<file path="src/rtl/uart_pkg.sv">
// Shared constants for the parameterised UART: TX/RX state encodings and parity selectors.
package uart_pkg;

    localparam int unsigned PARITY_EVEN    = 0;
    localparam int unsigned PARITY_ODD_SEL = 1;

    localparam int unsigned ST_W = 3;

    localparam logic [2:0] TX_IDLE   = 3'd0;
    localparam logic [2:0] TX_START  = 3'd1;
    localparam logic [2:0] TX_DATA   = 3'd2;
    localparam logic [2:0] TX_PARITY = 3'd3;
    localparam logic [2:0] TX_STOP   = 3'd4;

    localparam logic [2:0] RX_IDLE      = 3'd0;
    localparam logic [2:0] RX_START     = 3'd1;
    localparam logic [2:0] RX_DATA      = 3'd2;
    localparam logic [2:0] RX_PARITY    = 3'd3;
    localparam logic [2:0] RX_STOP      = 3'd4;
    localparam logic [2:0] RX_WAIT_HIGH = 3'd5;

endpackage

</file>
<file path="src/rtl/uart_param_rx.sv">
// UART receiver: 2-flop synchronizer, mid-bit sampling, frame/parity error reporting.
// Parity checking (and the PARITY_ODD parameter) exist only when UART_PARITY_EN is defined.
module uart_param_rx
    import uart_pkg::*;
#(
    parameter int unsigned DATA_W   = 8,
    parameter int unsigned BAUD_DIV = 16
`ifdef UART_PARITY_EN
    ,
    parameter int unsigned PARITY_ODD = 0
`endif
) (
    input  logic              clk,
    input  logic              rst,
    input  logic              rx,
    output logic [DATA_W-1:0] rx_data,
    output logic              rx_done,
    output logic              rx_frame_err,
    output logic              rx_parity_err
);

    localparam int unsigned CNT_W = $clog2(BAUD_DIV + 1);
    localparam int unsigned BIT_W = 4;
    localparam logic [CNT_W-1:0] HALF_CNT = CNT_W'(BAUD_DIV / 2);
    localparam logic [CNT_W-1:0] FULL_CNT = CNT_W'(BAUD_DIV);
`ifdef UART_PARITY_EN
    localparam logic PAR_ODD_L = (PARITY_ODD == PARITY_ODD_SEL);
`endif

    logic              rx_meta_q, rx_sync_q, rx_prev_q;
    logic [ST_W-1:0]   state_q, state_d;
    logic [CNT_W-1:0]  cnt_q, cnt_d;
    logic [BIT_W-1:0]  bit_q, bit_d;
    logic [DATA_W-1:0] shift_q, shift_d;
    logic [DATA_W-1:0] data_q, data_d;
    logic              done_q, done_d;
    logic              ferr_q, ferr_d;
`ifdef UART_PARITY_EN
    logic              perr_pend_q, perr_pend_d;
    logic              perr_q, perr_d;
`endif

    // Synchronizer plus one history flop for falling-edge detection.
    always_ff @(posedge clk) begin
        if (rst) begin
            rx_meta_q <= 1'b1;
            rx_sync_q <= 1'b1;
            rx_prev_q <= 1'b1;
        end else begin
            rx_meta_q <= rx;
            rx_sync_q <= rx_meta_q;
            rx_prev_q <= rx_sync_q;
        end
    end

    // cnt_q counts cycles since the last sample point (or since the start edge).
    always_comb begin
        state_d = state_q;
        cnt_d   = cnt_q + CNT_W'(1);
        bit_d   = bit_q;
        shift_d = shift_q;
        data_d  = data_q;
        done_d  = 1'b0;
        ferr_d  = ferr_q;
`ifdef UART_PARITY_EN
        perr_pend_d = perr_pend_q;
        perr_d      = perr_q;
`endif
        case (state_q)
            RX_IDLE: begin
                cnt_d = CNT_W'(1);
                if (rx_prev_q && !rx_sync_q) begin
                    state_d = RX_START;
                end
            end
            RX_START: begin
                if (cnt_q == HALF_CNT) begin
                    cnt_d   = CNT_W'(1);
                    bit_d   = '0;
                    state_d = rx_sync_q ? RX_IDLE : RX_DATA;
                end
            end
            RX_DATA: begin
                if (cnt_q == FULL_CNT) begin
                    cnt_d   = CNT_W'(1);
                    shift_d = {rx_sync_q, shift_q[DATA_W-1:1]};
                    if (bit_q == BIT_W'(DATA_W - 1)) begin
`ifdef UART_PARITY_EN
                        state_d = RX_PARITY;
`else
                        state_d = RX_STOP;
`endif
                    end else begin
                        bit_d = bit_q + BIT_W'(1);
                    end
                end
            end
`ifdef UART_PARITY_EN
            RX_PARITY: begin
                if (cnt_q == FULL_CNT) begin
                    cnt_d       = CNT_W'(1);
                    perr_pend_d = (^shift_q) ^ rx_sync_q ^ PAR_ODD_L;
                    state_d     = RX_STOP;
                end
            end
`endif
            RX_STOP: begin
                if (cnt_q == FULL_CNT) begin
                    data_d  = shift_q;
                    done_d  = 1'b1;
                    ferr_d  = ~rx_sync_q;
`ifdef UART_PARITY_EN
                    perr_d  = perr_pend_q;
`endif
                    state_d = rx_sync_q ? RX_IDLE : RX_WAIT_HIGH;
                end
            end
            RX_WAIT_HIGH: begin
                if (rx_sync_q) begin
                    state_d = RX_IDLE;
                end
            end
            default: state_d = RX_IDLE;
        endcase
    end

    always_ff @(posedge clk) begin
        if (rst) begin
            state_q <= RX_IDLE;
            cnt_q   <= '0;
            bit_q   <= '0;
            shift_q <= '0;
            data_q  <= '0;
            done_q  <= 1'b0;
            ferr_q  <= 1'b0;
`ifdef UART_PARITY_EN
            perr_pend_q <= 1'b0;
            perr_q      <= 1'b0;
`endif
        end else begin
            state_q <= state_d;
            cnt_q   <= cnt_d;
            bit_q   <= bit_d;
            shift_q <= shift_d;
            data_q  <= data_d;
            done_q  <= done_d;
            ferr_q  <= ferr_d;
`ifdef UART_PARITY_EN
            perr_pend_q <= perr_pend_d;
            perr_q      <= perr_d;
`endif
        end
    end

    assign rx_data      = data_q;
    assign rx_done      = done_q;
    assign rx_frame_err = ferr_q;
`ifdef UART_PARITY_EN
    assign rx_parity_err = perr_q;
`else
    assign rx_parity_err = 1'b0;
`endif

endmodule

</file>
<file path="src/rtl/uart_param_core.sv">
// Parameterised full-duplex UART: inline transmitter FSM plus uart_param_rx receiver.
// Optional parity bit is compiled in by defining UART_PARITY_EN.
module uart_param_core
    import uart_pkg::*;
#(
    parameter int unsigned DATA_W     = 8,
    parameter int unsigned BAUD_DIV   = 16,
    parameter int unsigned STOP_BITS  = 1,
    parameter int unsigned PARITY_ODD = 0
) (
    input  logic              clk,
    input  logic              rst,
    input  logic [DATA_W-1:0] tx_data,
    input  logic              tx_start,
    output logic              tx,
    output logic              tx_busy,
    output logic              tx_done,
    input  logic              rx,
    output logic [DATA_W-1:0] rx_data,
    output logic              rx_done,
    output logic              rx_frame_err,
    output logic              rx_parity_err
);

    localparam int unsigned CNT_W = $clog2(BAUD_DIV);
    localparam int unsigned BIT_W = 4;
`ifdef UART_PARITY_EN
    localparam logic PAR_ODD_L = (PARITY_ODD == PARITY_ODD_SEL);
`endif

    // Reject parameter sets the datapath is not sized for.
    if (DATA_W < 5 || DATA_W > 9 || BAUD_DIV < 4 || (BAUD_DIV % 2) != 0 ||
        STOP_BITS < 1 || STOP_BITS > 2 ||
        (PARITY_ODD != PARITY_EVEN && PARITY_ODD != PARITY_ODD_SEL)) begin : g_bad_cfg
        $error("uart_param_core: illegal parameter combination");
    end

    logic [ST_W-1:0]   tx_state_q, tx_state_d;
    logic [CNT_W-1:0]  tx_cnt_q, tx_cnt_d;
    logic [BIT_W-1:0]  tx_bit_q, tx_bit_d;
    logic [DATA_W-1:0] tx_shift_q, tx_shift_d;
    logic              tx_q, tx_d;
    logic              tx_busy_q, tx_busy_d;
    logic              tx_done_q, tx_done_d;
    logic              tx_baud_end;
`ifdef UART_PARITY_EN
    logic              tx_par_q, tx_par_d;
`endif

    assign tx_baud_end = (tx_cnt_q == CNT_W'(BAUD_DIV - 1));

    // tx_q always holds the level of the bit currently on the line.
    always_comb begin
        tx_state_d = tx_state_q;
        tx_cnt_d   = tx_cnt_q;
        tx_bit_d   = tx_bit_q;
        tx_shift_d = tx_shift_q;
        tx_d       = tx_q;
        tx_busy_d  = tx_busy_q;
        tx_done_d  = 1'b0;
`ifdef UART_PARITY_EN
        tx_par_d   = tx_par_q;
`endif
        if (tx_state_q != TX_IDLE) begin
            tx_cnt_d = tx_baud_end ? '0 : tx_cnt_q + CNT_W'(1);
        end
        case (tx_state_q)
            TX_IDLE: begin
                if (tx_start) begin
                    tx_state_d = TX_START;
                    tx_cnt_d   = '0;
                    tx_shift_d = tx_data;
                    tx_d       = 1'b0;
                    tx_busy_d  = 1'b1;
`ifdef UART_PARITY_EN
                    tx_par_d   = (^tx_data) ^ PAR_ODD_L;
`endif
                end
            end
            TX_START: begin
                if (tx_baud_end) begin
                    tx_state_d = TX_DATA;
                    tx_bit_d   = '0;
                    tx_d       = tx_shift_q[0];
                end
            end
            TX_DATA: begin
                if (tx_baud_end) begin
                    if (tx_bit_q == BIT_W'(DATA_W - 1)) begin
`ifdef UART_PARITY_EN
                        tx_state_d = TX_PARITY;
                        tx_d       = tx_par_q;
`else
                        tx_state_d = TX_STOP;
                        tx_bit_d   = '0;
                        tx_d       = 1'b1;
`endif
                    end else begin
                        tx_bit_d   = tx_bit_q + BIT_W'(1);
                        tx_shift_d = tx_shift_q >> 1;
                        tx_d       = tx_shift_q[1];
                    end
                end
            end
`ifdef UART_PARITY_EN
            TX_PARITY: begin
                if (tx_baud_end) begin
                    tx_state_d = TX_STOP;
                    tx_bit_d   = '0;
                    tx_d       = 1'b1;
                end
            end
`endif
            TX_STOP: begin
                if (tx_baud_end) begin
                    if (tx_bit_q == BIT_W'(STOP_BITS - 1)) begin
                        tx_state_d = TX_IDLE;
                        tx_busy_d  = 1'b0;
                        tx_done_d  = 1'b1;
                    end else begin
                        tx_bit_d = tx_bit_q + BIT_W'(1);
                    end
                end
            end
            default: begin
                tx_state_d = TX_IDLE;
                tx_d       = 1'b1;
                tx_busy_d  = 1'b0;
            end
        endcase
    end

    always_ff @(posedge clk) begin
        if (rst) begin
            tx_state_q <= TX_IDLE;
            tx_cnt_q   <= '0;
            tx_bit_q   <= '0;
            tx_shift_q <= '0;
            tx_q       <= 1'b1;
            tx_busy_q  <= 1'b0;
            tx_done_q  <= 1'b0;
`ifdef UART_PARITY_EN
            tx_par_q   <= 1'b0;
`endif
        end else begin
            tx_state_q <= tx_state_d;
            tx_cnt_q   <= tx_cnt_d;
            tx_bit_q   <= tx_bit_d;
            tx_shift_q <= tx_shift_d;
            tx_q       <= tx_d;
            tx_busy_q  <= tx_busy_d;
            tx_done_q  <= tx_done_d;
`ifdef UART_PARITY_EN
            tx_par_q   <= tx_par_d;
`endif
        end
    end

    assign tx      = tx_q;
    assign tx_busy = tx_busy_q;
    assign tx_done = tx_done_q;

    uart_param_rx #(
        .DATA_W     (DATA_W),
        .BAUD_DIV   (BAUD_DIV)
`ifdef UART_PARITY_EN
        ,
        .PARITY_ODD (PARITY_ODD)
`endif
    ) u_rx (
        .clk           (clk),
        .rst           (rst),
        .rx            (rx),
        .rx_data       (rx_data),
        .rx_done       (rx_done),
        .rx_frame_err  (rx_frame_err),
        .rx_parity_err (rx_parity_err)
    );

endmodule
</file>
<file path="config.mk">
export PLATFORM = ihp-sg13g2
export DESIGN_NAME = uart_param_core
export DESIGN_NICKNAME = d
export VERILOG_FILES = /design/src/rtl/uart_pkg.sv /design/src/rtl/uart_param_rx.sv /design/src/rtl/uart_param_core.sv
export SDC_FILE = /design/constraint.sdc
export NUM_CORES = 1
export LEC_CHECK = 0
export BUFFER_PORTS_ARGS = -buffer_cell sg13g2_buf_2
export CAP_MARGIN = 20
export CORE_MARGIN = 22
export CORE_UTILIZATION = 35
export DETAILED_ROUTE_END_ITERATION = 6
export HOLD_SLACK_MARGIN = 0.08
export SLEW_MARGIN = 20
export SYNTH_ARGS = -nofsm -noshare
export SYNTH_HDL_FRONTEND = slang
export SYNTH_SLANG_ARGS = --single-unit
</file>
<file path="constraint.sdc">
create_clock -name clk -period 2.4 [get_ports clk]
set_input_delay 0.6 -clock clk [delete_from_list [all_inputs] [get_ports clk]]
set_output_delay 0.6 -clock clk [all_outputs]
set_load 0.03 [all_outputs]
</file>
; Yosys cells after proc, flatten, opt, wreduce, memory -nomap -nowiden
; Cells that the tools add are included.
; W data, S select, Z words.
[word_totals]
reg_bits = 55
input_bits = 12
out_inout_bits = 14
elab_cells = 122
[op_classes]
add_sub_neg = 4
n_eq_ne = 27
muxes = 48
bitwise_logic = 5
n_reduce_logical = 21
[op_table]
columns = operator, n
row1 = $mux W4, 12
row2 = $mux W3, 13
row3 = $mux W8, 3
row4 = $ne A2 B2 Y1 const B, 9
row5 = $pmux W8 S2, 1
row6 = $reduce_and A4 Y1, 4
row7 = $pmux W3 S5, 1
row8 = $pmux W5 S3, 1
row9 = $add A4 B1 Y4 const B, 3
row10 = $ne A2 B1 Y1 const B, 6
row11 = $pmux W3 S4, 1
row12 = $pmux W4 S3, 1
row13 = $reduce_and A6 Y1, 2
row14 = $mux W5, 2
row15 = $eq A3 B3 Y1 const B, 3
row16 = $mux W1, 9
row17 = $eq A4 B3 Y1 const B, 2
row18 = $pmux W4 S2, 1
row19 = $eq A3 B1 Y1 const B, 2
row20 = $eq A3 B2 Y1 const B, 2
row21 = $logic_not A3 Y1, 2
row22 = $reduce_bool A3 Y1, 2
row23 = $add A5 B1 Y5 const B, 1
row24 = $eq A5 B4 Y1 const B, 1
row25 = other kinds (14), 21

; Depth between registers and ports, before layout
; Gate-level depths: netlist (run 1).
[depth]
word_depth = 5
mapped_depth = 7
ltp_nobuf = 5

; Cells and area by module
; From an unflattened synthesis (run 1), not the netlist that was laid out.
[unflattened]
cells_unflattened = 344
hier_area_um2 = 5428.3
[by_module_without_submodules]
columns = mod, instances, cells_each, area_each_um2, seq_area_each_um2
row1 = uart_param_rx, 1, 177, 2950.1, 1616.6
row2 = uart_param_core, 1, 167, 2478.2, 1077.8

; Worst setup path before layout (run 1)
; Ideal clock, no wire load.
[synth_path]
kind = input-to-reg
from = input tx_start
to = register tx_shift_q[4]
setup_time_ns = 0.118
t_arrival_ns = 1.220
t_required_ns = 2.282
setup_slack_ns = 1.062
stages = 6
n_path_buf = 1
cell_sequence = nor2b_1 nand2_1 o21ai_1 buf_1 a21oi_1 nor2b_1
[synth_via]
elab_chain_len = 2
[synth_lines]
columns = element, line
row1 = start: declaration, uart_param_core.sv:14  ; input logic tx_start,
row2 = $ne A2 B2 Y1 (no line), n/a
row3 = $reduce_and A4 Y1 (no line), n/a
row4 = end signal: assignment, uart_param_core.sv:149  ; tx_shift_q <= tx_shift_d;
row5 = end: declaration, uart_param_core.sv:41  ; logic [DATA_W-1:0] tx_shift_q, tx_shift_d;
; Every way passes these cells.
; A chain may end at the register's enable or synchronous reset.

; Worst setup path after layout (run 1)
[layout_path]
from = register tx_cnt_q[0]
to = register tx_shift_q[3]
[layout_via]
elab_chain_len = 3
[layout_lines]
columns = element, line
row1 = start: declaration, uart_param_core.sv:39  ; logic [CNT_W-1:0] tx_cnt_q, tx_cnt_d;
row2 = start signal: assignment, uart_param_core.sv:147  ; tx_cnt_q <= tx_cnt_d;
row3 = $eq A4 B4 Y1, uart_param_core.sv:50  ; assign tx_baud_end = (tx_cnt_q == CNT_W'(BAUD_DIV - 1));
row4 = $ne A2 B2 Y1 (no line), n/a
row5 = $reduce_and A4 Y1 (no line), n/a
; Every way passes these cells.

==> impl_metrics.py, run 1 <==
metrics = {
    "outcome": {
        "outcome": "finished clean",
    },
    "worst_hold_path": {
        "hp-class": "flop to flop",
    },
    "place": {
        "dp_slack_ns": 0.845,
        "place_area_sq_um": 5790,
        "io_buffers": 24,
        "place.gp.congestion": 0.488,
        "hpwl_um": 6140,
        "dp.cells": 417,
    },
    "power_and_ir_drop": {
        "p_int_mw": 1.43,
        "power_density_nw_per_um2": 283,
        "switching_share": 0.150,
        "power_switching_uw": 252,
        "clockPowerShare": 0.197,
        "p_seq_frac": 0.751,
        "ir_drop_uv": 4240,
        "p_total_mw": 1.68,
        "power.leakage_nw": 530,
        "p_comb_frac": 0.052,
    },
    "routing": {
        "dr_total_vias": 2339,
        "final_antenna_net_count": 0,
        "routed_wirelength_um": 8080,
        "drt_iter0_drc": 141,
        "wl_per_cell_um": 18.9,
        "viasPerCell": 5.48,
        "drc": 0,
        "firstDrtPassIters": 6,
    },
    "synth": {
        "ys_warn_count": 1,
        "synthTopCellsByArea": "dfrbpq_1, a21oi_1, nand2_1, nor2_1, o21ai_1",
        "synth_top_area_cell": "dfrbpq_1",
        "ys_seq_area_frac": 0.523,
        "yosys.area.top_type_share": 0.523,
        "synth_cell_type_count": 31,
        "ys_ff_latch": 55,
        "avgSynthCellArea_sq_um": 15.4,
        "syn-cell-area_sq_um": 5150,
        "syn-instance-count": 335,
    },
    "clocking": {
        "numCtsBuffers": 9,
        "root_buffer": "buf_4",
        "clk_pin_slew_ns": 0.05,
        "insertion_delay_ns": 0.24,
        "postCtsSetupBuffers": 0,
        "cts.sinks": 55,
        "clockBufferDepth": 2,
        "hold_buffers": 0,
        "cts_tree": "done",
        "htree_levels": 3,
        "cts.repair.resized": 0,
    },
    "setup_path": {
        "cp.required_ns": 2.53,
        "critPathKind": "flop to flop",
        "worstPathMaxFanout": 8,
        "end_kind": "flop",
        "cp.arrival_ns": 1.54,
        "critPathLaunchType": "flop",
    },
    "global_routing": {
        "grt.total_usage": 0.0425,
        "overflow": 0,
        "grt_pass1_wl_um": 13400,
        "antenna_found_initial": 0,
        "grt_max_degree": 9,
        "grt_pass1_vias": 2389,
    },
    "floorplan": {
        "core_sq_um": 14200,
        "die_x_um": 165,
        "dieArea_sq_um": 27300,
        "die_h_um": 165,
        "taps": 0,
        "rows": 31,
        "initial_utilization": 0.363,
        "io_pins": 26,
    },
    "sta": {
        "maxSlewHeadroom": 0.847,
        "drv_slew": 0,
        "worst_slack_ns": 0.987,
        "skew_ns": 0.00682,
        "hold_viol_final": 0,
        "finalCriticalPeriod_ns": 1.41,
        "max_freq_ghz": 0.708,
        "setup-tns-final_ns": 0,
        "hold_slack_ns": 0.288,
        "drv_fanout": 0,
        "worst_pin_slew_ns": 0.383,
        "fin_crit_sh": 0.589,
        "rsz0062_at_grt": "no",
        "setup_viol": 0,
    },
    "finish": {
        "nets": 440,
        "drive_gt1_frac": 0.0890,
        "fillers": 897,
        "area_delta_synth_final_pct": 15.0,
        "final_cell_area_sq_um": 5920,
        "final_util": 0.418,
        "fin_cells": 427,
        "antenna_cells": 0,
    },
    "job": {
        "drv_cap": 0,
    },
}
-- flip-flops by register name, summed over array words and instances, names as in the netlist --
name               flops
tx_bit_q               4
tx_cnt_q               4
tx_shift_q             8
tx_state_q             3
u_rx.cnt_q             5
tx_done                1
u_rx.rx_data           8
u_rx.rx_meta_q         1
u_rx.rx_done           1
u_rx.shift_q           8
u_rx.bit_q             4
tx_busy                1
u_rx.rx_prev_q         1
u_rx.state_q           3
u_rx.rx_sync_q         1
tx                     1
u_rx.rx_frame_err      1
-- power groups by stage --
stage | Combinational [mW] | Sequential [mW] | Clock [mW]
after floorplan | 0.0626 | 1.28 | 0
after global placement | 0.0851 | 1.28 | 0
after detailed placement | 0.0859 | 1.28 | 0
after CTS | 0.0863 | 1.26 | 0.351
after global routing | 0.0980 | 1.26 | 0.384
final | 0.0873 | 1.26 | 0.330
-- worst paths after layout --
kind	startpoint	to	slack [ns]	depth (start not counted)
hold reg to reg	u_rx.bit_q[3]	u_rx.bit_q[3]	0.29	2
hold / removal	u_rx.bit_q[3]	u_rx.bit_q[3]	0.29	2
setup reg to reg	tx_cnt_q[0]	tx_shift_q[3]	0.99	6
setup / recovery	tx_cnt_q[0]	tx_shift_q[3]	0.99	6
-- cells in the mapped netlist (all sizes together) --
master and instances:
and4 1, or3 1, nor2 35, a221oi 2, or4 2, and2 3, nor3 13, o21ai 22
nand3 5, nand3b 2, inv 14, nand2b 18, buf 14, nand2 50, nor2b 14, a21oi 49
mux2 3, nand4 3, a22oi 4, tielo 1, xor2 2, nor4 5, xnor2 3, dfrbpq 55
a21o 3, or2 10, tiehi 1
-- cell usage in the layout, fill, tap and decap left out --
cell type	n
mux2_1	2
and2_1	3
a21o_1	3
tiehi	55
xnor2_1	3
nand2_1	50
nand2b_1	18
buf_2	24
or2_2	1
a221oi_1	2
or4_1	2
a22oi_1	4
o21ai_1	22
and4_1	1
nor2b_1	14
nor3_2	1
a21oi_1	49
nor4_1	4
nor4_2	1
or3_2	1
dfrbpq_1	55
nor3_1	12
inv_1	15
nand3_1	5
nand4_1	3
or2_1	9
buf_4	9
mux2_2	1
tielo	1
xor2_1	2
nor2_1	35
buf_1	18
nand3b_1	2
-- cell families after synthesis --
group	count (synthesis)	synth area share
AO/OA/AOI/OAI	80	0.147
other	2	0.00282
XOR/XNOR	5	0.0141
flip-flops	55	0.523
multiplexers	3	0.0109
AND/OR/NAND/NOR	162	0.268
buffers and inverters	28	0.0345
-- worst max-delay path, stage by stage, from the launching register on --
cell	delay (ns)
dfrbpq_1	0.26
and4_1	0.26
o21ai_1	0.12
o21ai_1	0.27
buf_1	0.22
a21oi_1	0.10
nor2b_1	0.08
-- cell type report --
| cell class | count | area (sq um) | area share |
|---|---|---|---|
| clock buffer | 9 | 131 | 0.0221 |
| clock inverter | 1 | 5.44 | 0.000919 |
| inverter | 14 | 76.2 | 0.0129 |
| multi-input combinational | 250 | 2260 | 0.382 |
| sequential | 55 | 2690 | 0.455 |
| tie | 56 | 406 | 0.0686 |
| timing repair buffer | 42 | 348 | 0.0588 |
-- per-layer routing --
| metal | routed length, um | global-route usage | vias up |
|---|---|---|---|
| Metal1 | - | - | 1299 |
| Metal2 | 4380 | 0.102 | 1014 |
| Metal3 | 3620 | 0.0714 | 24 |
| Metal4 | 65 | 0.000170 | 2 |
| Metal5 | 9 | 0 | - |
(Power assumes the default switching activity.)
==> run 2: changes to the inputs <==
- clock period: 2.4 -> 1.5 ns (I/O delays scaled with it)
==> impl_metrics.py, run 2 (synthesis results as in run 1) <==
metrics = {
    "routing": {
        "drc": 0,
        "firstDrtPassIters": 4,
        "routed_wirelength_um": 8030,
        "wl_per_cell_um": 18.6,
        "final_antenna_net_count": 0,
        "drt_iter0_drc": 79,
        "dr_total_vias": 2363,
        "viasPerCell": 5.48,
    },
    "sta": {
        "max_freq_ghz": 0.781,
        "setup-tns-final_ns": 0,
        "finalCriticalPeriod_ns": 1.28,
        "skew_ns": 0.00736,
        "rsz0062_at_grt": "no",
        "hold_viol_final": 0,
        "drv_slew": 0,
        "drv_fanout": 0,
        "hold_slack_ns": 0.287,
        "maxSlewHeadroom": 0.878,
        "setup_viol": 0,
        "worst_pin_slew_ns": 0.306,
        "fin_crit_sh": 0.854,
    },
    "global_routing": {
        "overflow": 0,
        "metal4_usage": 0,
        "gr-usage-metal2": 0.105,
        "grt_pass1_vias": 2402,
        "grt_pass1_wl_um": 13500,
        "metal3_usage": 0.0701,
        "grt-busiest-layer": "Metal2",
        "antenna_found_initial": 0,
        "grt_max_degree": 9,
        "grt.total_usage": 0.0427,
    },
    "place": {
        "place.gp.congestion": 0.488,
        "io_buffers": 24,
        "hpwl_um": 6280,
    },
    "clocking": {
        "cts.sinks": 55,
        "postCtsSetupBuffers": 0,
        "root_buffer": "buf_4",
        "cts.repair.resized": 0,
        "hold_buffers": 0,
        "clk_pin_slew_ns": 0.05,
        "clockBufferDepth": 2,
        "cts_tree": "done",
        "numCtsBuffers": 9,
        "htree_levels": 3,
        "insertion_delay_ns": 0.23,
    },
    "power_and_ir_drop": {
        "ir_drop_uv": 6340,
        "power_density_nw_per_um2": 451,
        "p_total_mw": 2.69,
        "power.leakage_nw": 526,
    },
    "worst_hold_path": {
        "worstHoldStart": "u_rx.bit_q[3]",
        "hold_end": "u_rx.bit_q[3]",
        "min_path_cells": 2,
        "hp-class": "flop to flop",
    },
    "floorplan": {
        "taps": 0,
        "initial_utilization": 0.363,
        "io_pins": 26,
        "die_x_um": 165,
        "die_h_um": 165,
        "rows": 31,
        "dieArea_sq_um": 27300,
        "core_sq_um": 14200,
    },
    "setup_path": {
        "cp.arrival_ns": 1.41,
        "reg2reg_to": "tx_shift_q[6]",
        "cp.required_ns": 1.62,
        "critPathKind": "flop to flop",
        "critPathLaunchType": "flop",
        "rrSetupSlack_ns": 0.22,
        "worstPathMaxFanout": 8,
        "r2r_cells": 6,
        "reg2reg_from": "tx_cnt_q[0]",
        "end_kind": "flop",
    },
    "outcome": {
        "outcome": "finished clean",
    },
    "job": {
        "drv_cap": 0,
    },
    "finish": {
        "area_delta_synth_final_pct": 15.8,
        "final_util": 0.421,
        "layout_common_cells": "dfrbpq_1, tiehi, nand2_1, a21oi_1, nor2_1",
        "antenna_cells": 0,
        "drive_gt1_frac": 0.0951,
        "nets": 444,
    },
}
==> run 2: changes by cell type in the layout (fill, tap and decap cells not counted) <==
cell,delta
buf_4,+1
buf_1,+1
buf_2,+2
==> run 2: critical path: stages, from the launching register on <==
cell and delay, ns:
dfrbpq_1 0.25, and4_1 0.21, o21ai_1 0.09, o21ai_1 0.28, buf_4 0.21, a21oi_1 0.06, nor2b_1 0.08
==> run 2: routing by layer <==
metal	wire (um)	share of wire
Metal5	0	0
Metal4	130	0.016
Metal3	3560	0.44
Metal2	4350	0.54
==> run 2: power breakdown <==
part           switching [mW]  internal, mW
combinational          0.0847        0.0593
clock                   0.302         0.224
sequential             0.0150          2.00
total                   0.402          2.28
==> run 2: cell type report <==
class / count / area (sq um)
Tie cell: 56 / 406
Multi-Input combinational cell: 250 / 2260
Sequential cell: 55 / 2690
Clock inverter: 1 / 5.44
Inverter: 14 / 76.2
Clock buffer: 9 / 131
Fill cell: 905 / 8210
Timing Repair Buffer: 46 / 388
==> run 2: worst max path at each step <==
stage | start | end | slack (ns) | cells after the start
finish | tx_cnt_q[0] | tx_shift_q[6] | 0.22 | 6
global route | tx_cnt_q[0] | tx_shift_q[4] | 0.1 | 6
floorplan | u_rx.cnt_q[0] | u_rx.bit_q[1] | 0.34 | 5
CTS | tx_cnt_q[0] | tx_shift_q[4] | 0.21 | 6
detailed placement | tx_start | tx_shift_q[4] | 0.19 | 7
global placement | tx_start | tx_shift_q[5] | 0.24 | 7
==> run 2: through the flow <==
| step | area (sq um) | worst slack [ns] | std cells |
|---|---|---|---|
| floorplan | 5540 | 0.342 | 389 |
| global placement | 5830 | 0.241 | 421 |
| detailed placement | 5830 | 0.192 | 421 |
| CTS | 5960 | 0.210 | 431 |
| global route | 5960 | 0.0960 | 431 |
| finish | 5960 | 0.219 | 431 |
==> run 3: changes to the inputs <==
- CORE_UTILIZATION: 35 -> 59
- HOLD_SLACK_MARGIN: 0.08 -> 0.03
- PLACE_DENSITY: not set -> 0.82
==> impl_metrics.py, run 3 (synthesis results as in run 1) <==
metrics = {
    "floorplan": {
        "io_pins": 26,
        "initial_utilization": 0.610,
        "die_x_um": 137,
        "dieArea_sq_um": 18900,
        "rows": 24,
        "die_h_um": 137,
        "taps": 0,
        "core_sq_um": 8450,
    },
    "sta": {
        "fin_crit_sh": 0.837,
        "maxSlewHeadroom": 0.884,
        "worst_pin_slew_ns": 0.291,
        "hold_viol_final": 0,
        "skew_ns": 0.00504,
        "drv_fanout": 0,
        "max_freq_ghz": 0.797,
        "setup_viol": 0,
        "drv_slew": 0,
        "setup-tns-final_ns": 0,
        "rsz0062_at_grt": "no",
        "finalCriticalPeriod_ns": 1.25,
    },
    "clocking": {
        "numCtsBuffers": 9,
        "postCtsSetupBuffers": 0,
        "insertion_delay_ns": 0.22,
        "hold_buffers": 0,
        "clockBufferDepth": 2,
        "clk_pin_slew_ns": 0.05,
        "htree_levels": 3,
        "cts_tree": "done",
        "cts.repair.resized": 0,
        "root_buffer": "buf_4",
        "cts.sinks": 55,
    },
    "outcome": {
        "outcome": "finished clean",
    },
    "global_routing": {
        "overflow": 0,
        "grt_pass1_wl_um": 12900,
        "grt_pass1_vias": 2364,
        "antenna_found_initial": 0,
        "grt_max_degree": 9,
        "grt.total_usage": 0.0573,
    },
    "finish": {
        "seq_area_sq_um": 2690,
        "multiInputGateArea_sq_um": 2260,
        "drive_gt1_frac": 0.0903,
        "final_cell_area_sq_um": 5960,
        "nets": 445,
        "area_delta_synth_final_pct": 15.8,
        "final_util": 0.706,
        "fillers": 415,
        "fin_cells": 432,
        "antenna_cells": 0,
        "layout_common_cells": "dfrbpq_1, tiehi, nand2_1, a21oi_1, nor2_1",
    },
    "setup_path": {
        "critPathKind": "flop to flop",
        "cp.required_ns": 1.62,
        "worstPathMaxFanout": 8,
        "end_kind": "flop",
        "cp.arrival_ns": 1.37,
        "critPathLaunchType": "flop",
    },
    "routing": {
        "final_antenna_net_count": 0,
        "firstDrtPassIters": 4,
        "drc": 0,
        "drt_iter0_drc": 129,
        "dr_total_vias": 2377,
        "wl_per_cell_um": 17.9,
        "routed_wirelength_um": 7750,
        "viasPerCell": 5.50,
    },
    "place": {
        "place.gp.congestion": 0.499,
        "io_buffers": 24,
        "hpwl_um": 6180,
        "dp.cells": 422,
        "place_area_sq_um": 5830,
    },
    "power_and_ir_drop": {
        "p_total_mw": 2.68,
        "ir_drop_uv": 5330,
        "power.leakage_nw": 177,
        "power_density_nw_per_um2": 449,
    },
    "job": {
        "drv_cap": 0,
    },
    "worst_hold_path": {
        "hp-class": "flop to flop",
    },
}
run 3: cell count changes in the layout (fill, tap and decap cells not counted), sizes merged:
cell,change
buf,+1
run 3: metal layers:
metal / vias to the layer above / wire [um] / GRT usage
Metal1: 1308 / - / -
Metal4: 0 / 160 / 0
Metal2: 1025 / 4280 / 0.152
Metal5: - / 0 / 0
Metal3: 44 / 3310 / 0.0853
run 3: power breakdown:
part | total, mW | switching, mW | internal [mW]
combinational | 0.143 | 0.0850 | 0.0582
sequential | 2.02 | 0.0153 | 2.00
clock | 0.515 | 0.292 | 0.224
total | 2.68 | 0.392 | 2.28
run 3: through the flow:
| step | hold slack [ns] | setup slack (ns) |
|---|---|---|
| 2_1_floorplan | 0.258 | 0.342 |
| 3_3_place_gp | 0.272 | 0.256 |
| 3_5_place_dp | 0.273 | 0.225 |
| 4_1_cts | 0.289 | 0.265 |
| 5_1_grt | 0.303 | 0.151 |
| 6_report | 0.285 | 0.245 |
run 3: critical path, stage by stage (launching register included):
cell,delay [ns]
dfrbpq_1,0.25
and4_1,0.21
o21ai_1,0.08
o21ai_1,0.27
buf_2,0.19
a21oi_1,0.07
nor2b_1,0.08
run 3: path summary, 6_finish.rpt:
| kind | cells past startpoint | to | start | slack (ns) |
|---|---|---|---|---|
| worst max-delay path | 6 | tx_shift_q[3] | tx_cnt_q[0] | 0.25 |
| worst min-delay path | 2 | u_rx.bit_q[3] | u_rx.bit_q[3] | 0.28 |
| worst max register to register | 6 | tx_shift_q[3] | tx_cnt_q[0] | 0.25 |
| worst min register to register | 2 | u_rx.bit_q[3] | u_rx.bit_q[3] | 0.28 |
run 3: final cells by class:
| cell class | instances | share of cell area |
|---|---|---|
| tie cells | 56 | 0.0682 |
| flip-flops and latches | 55 | 0.452 |
| repair buffers | 47 | 0.0648 |
| clock buffers | 9 | 0.0219 |
| clock inverters | 1 | 0.000913 |
| multi-input cells | 250 | 0.379 |
| inverters | 14 | 0.0128 |
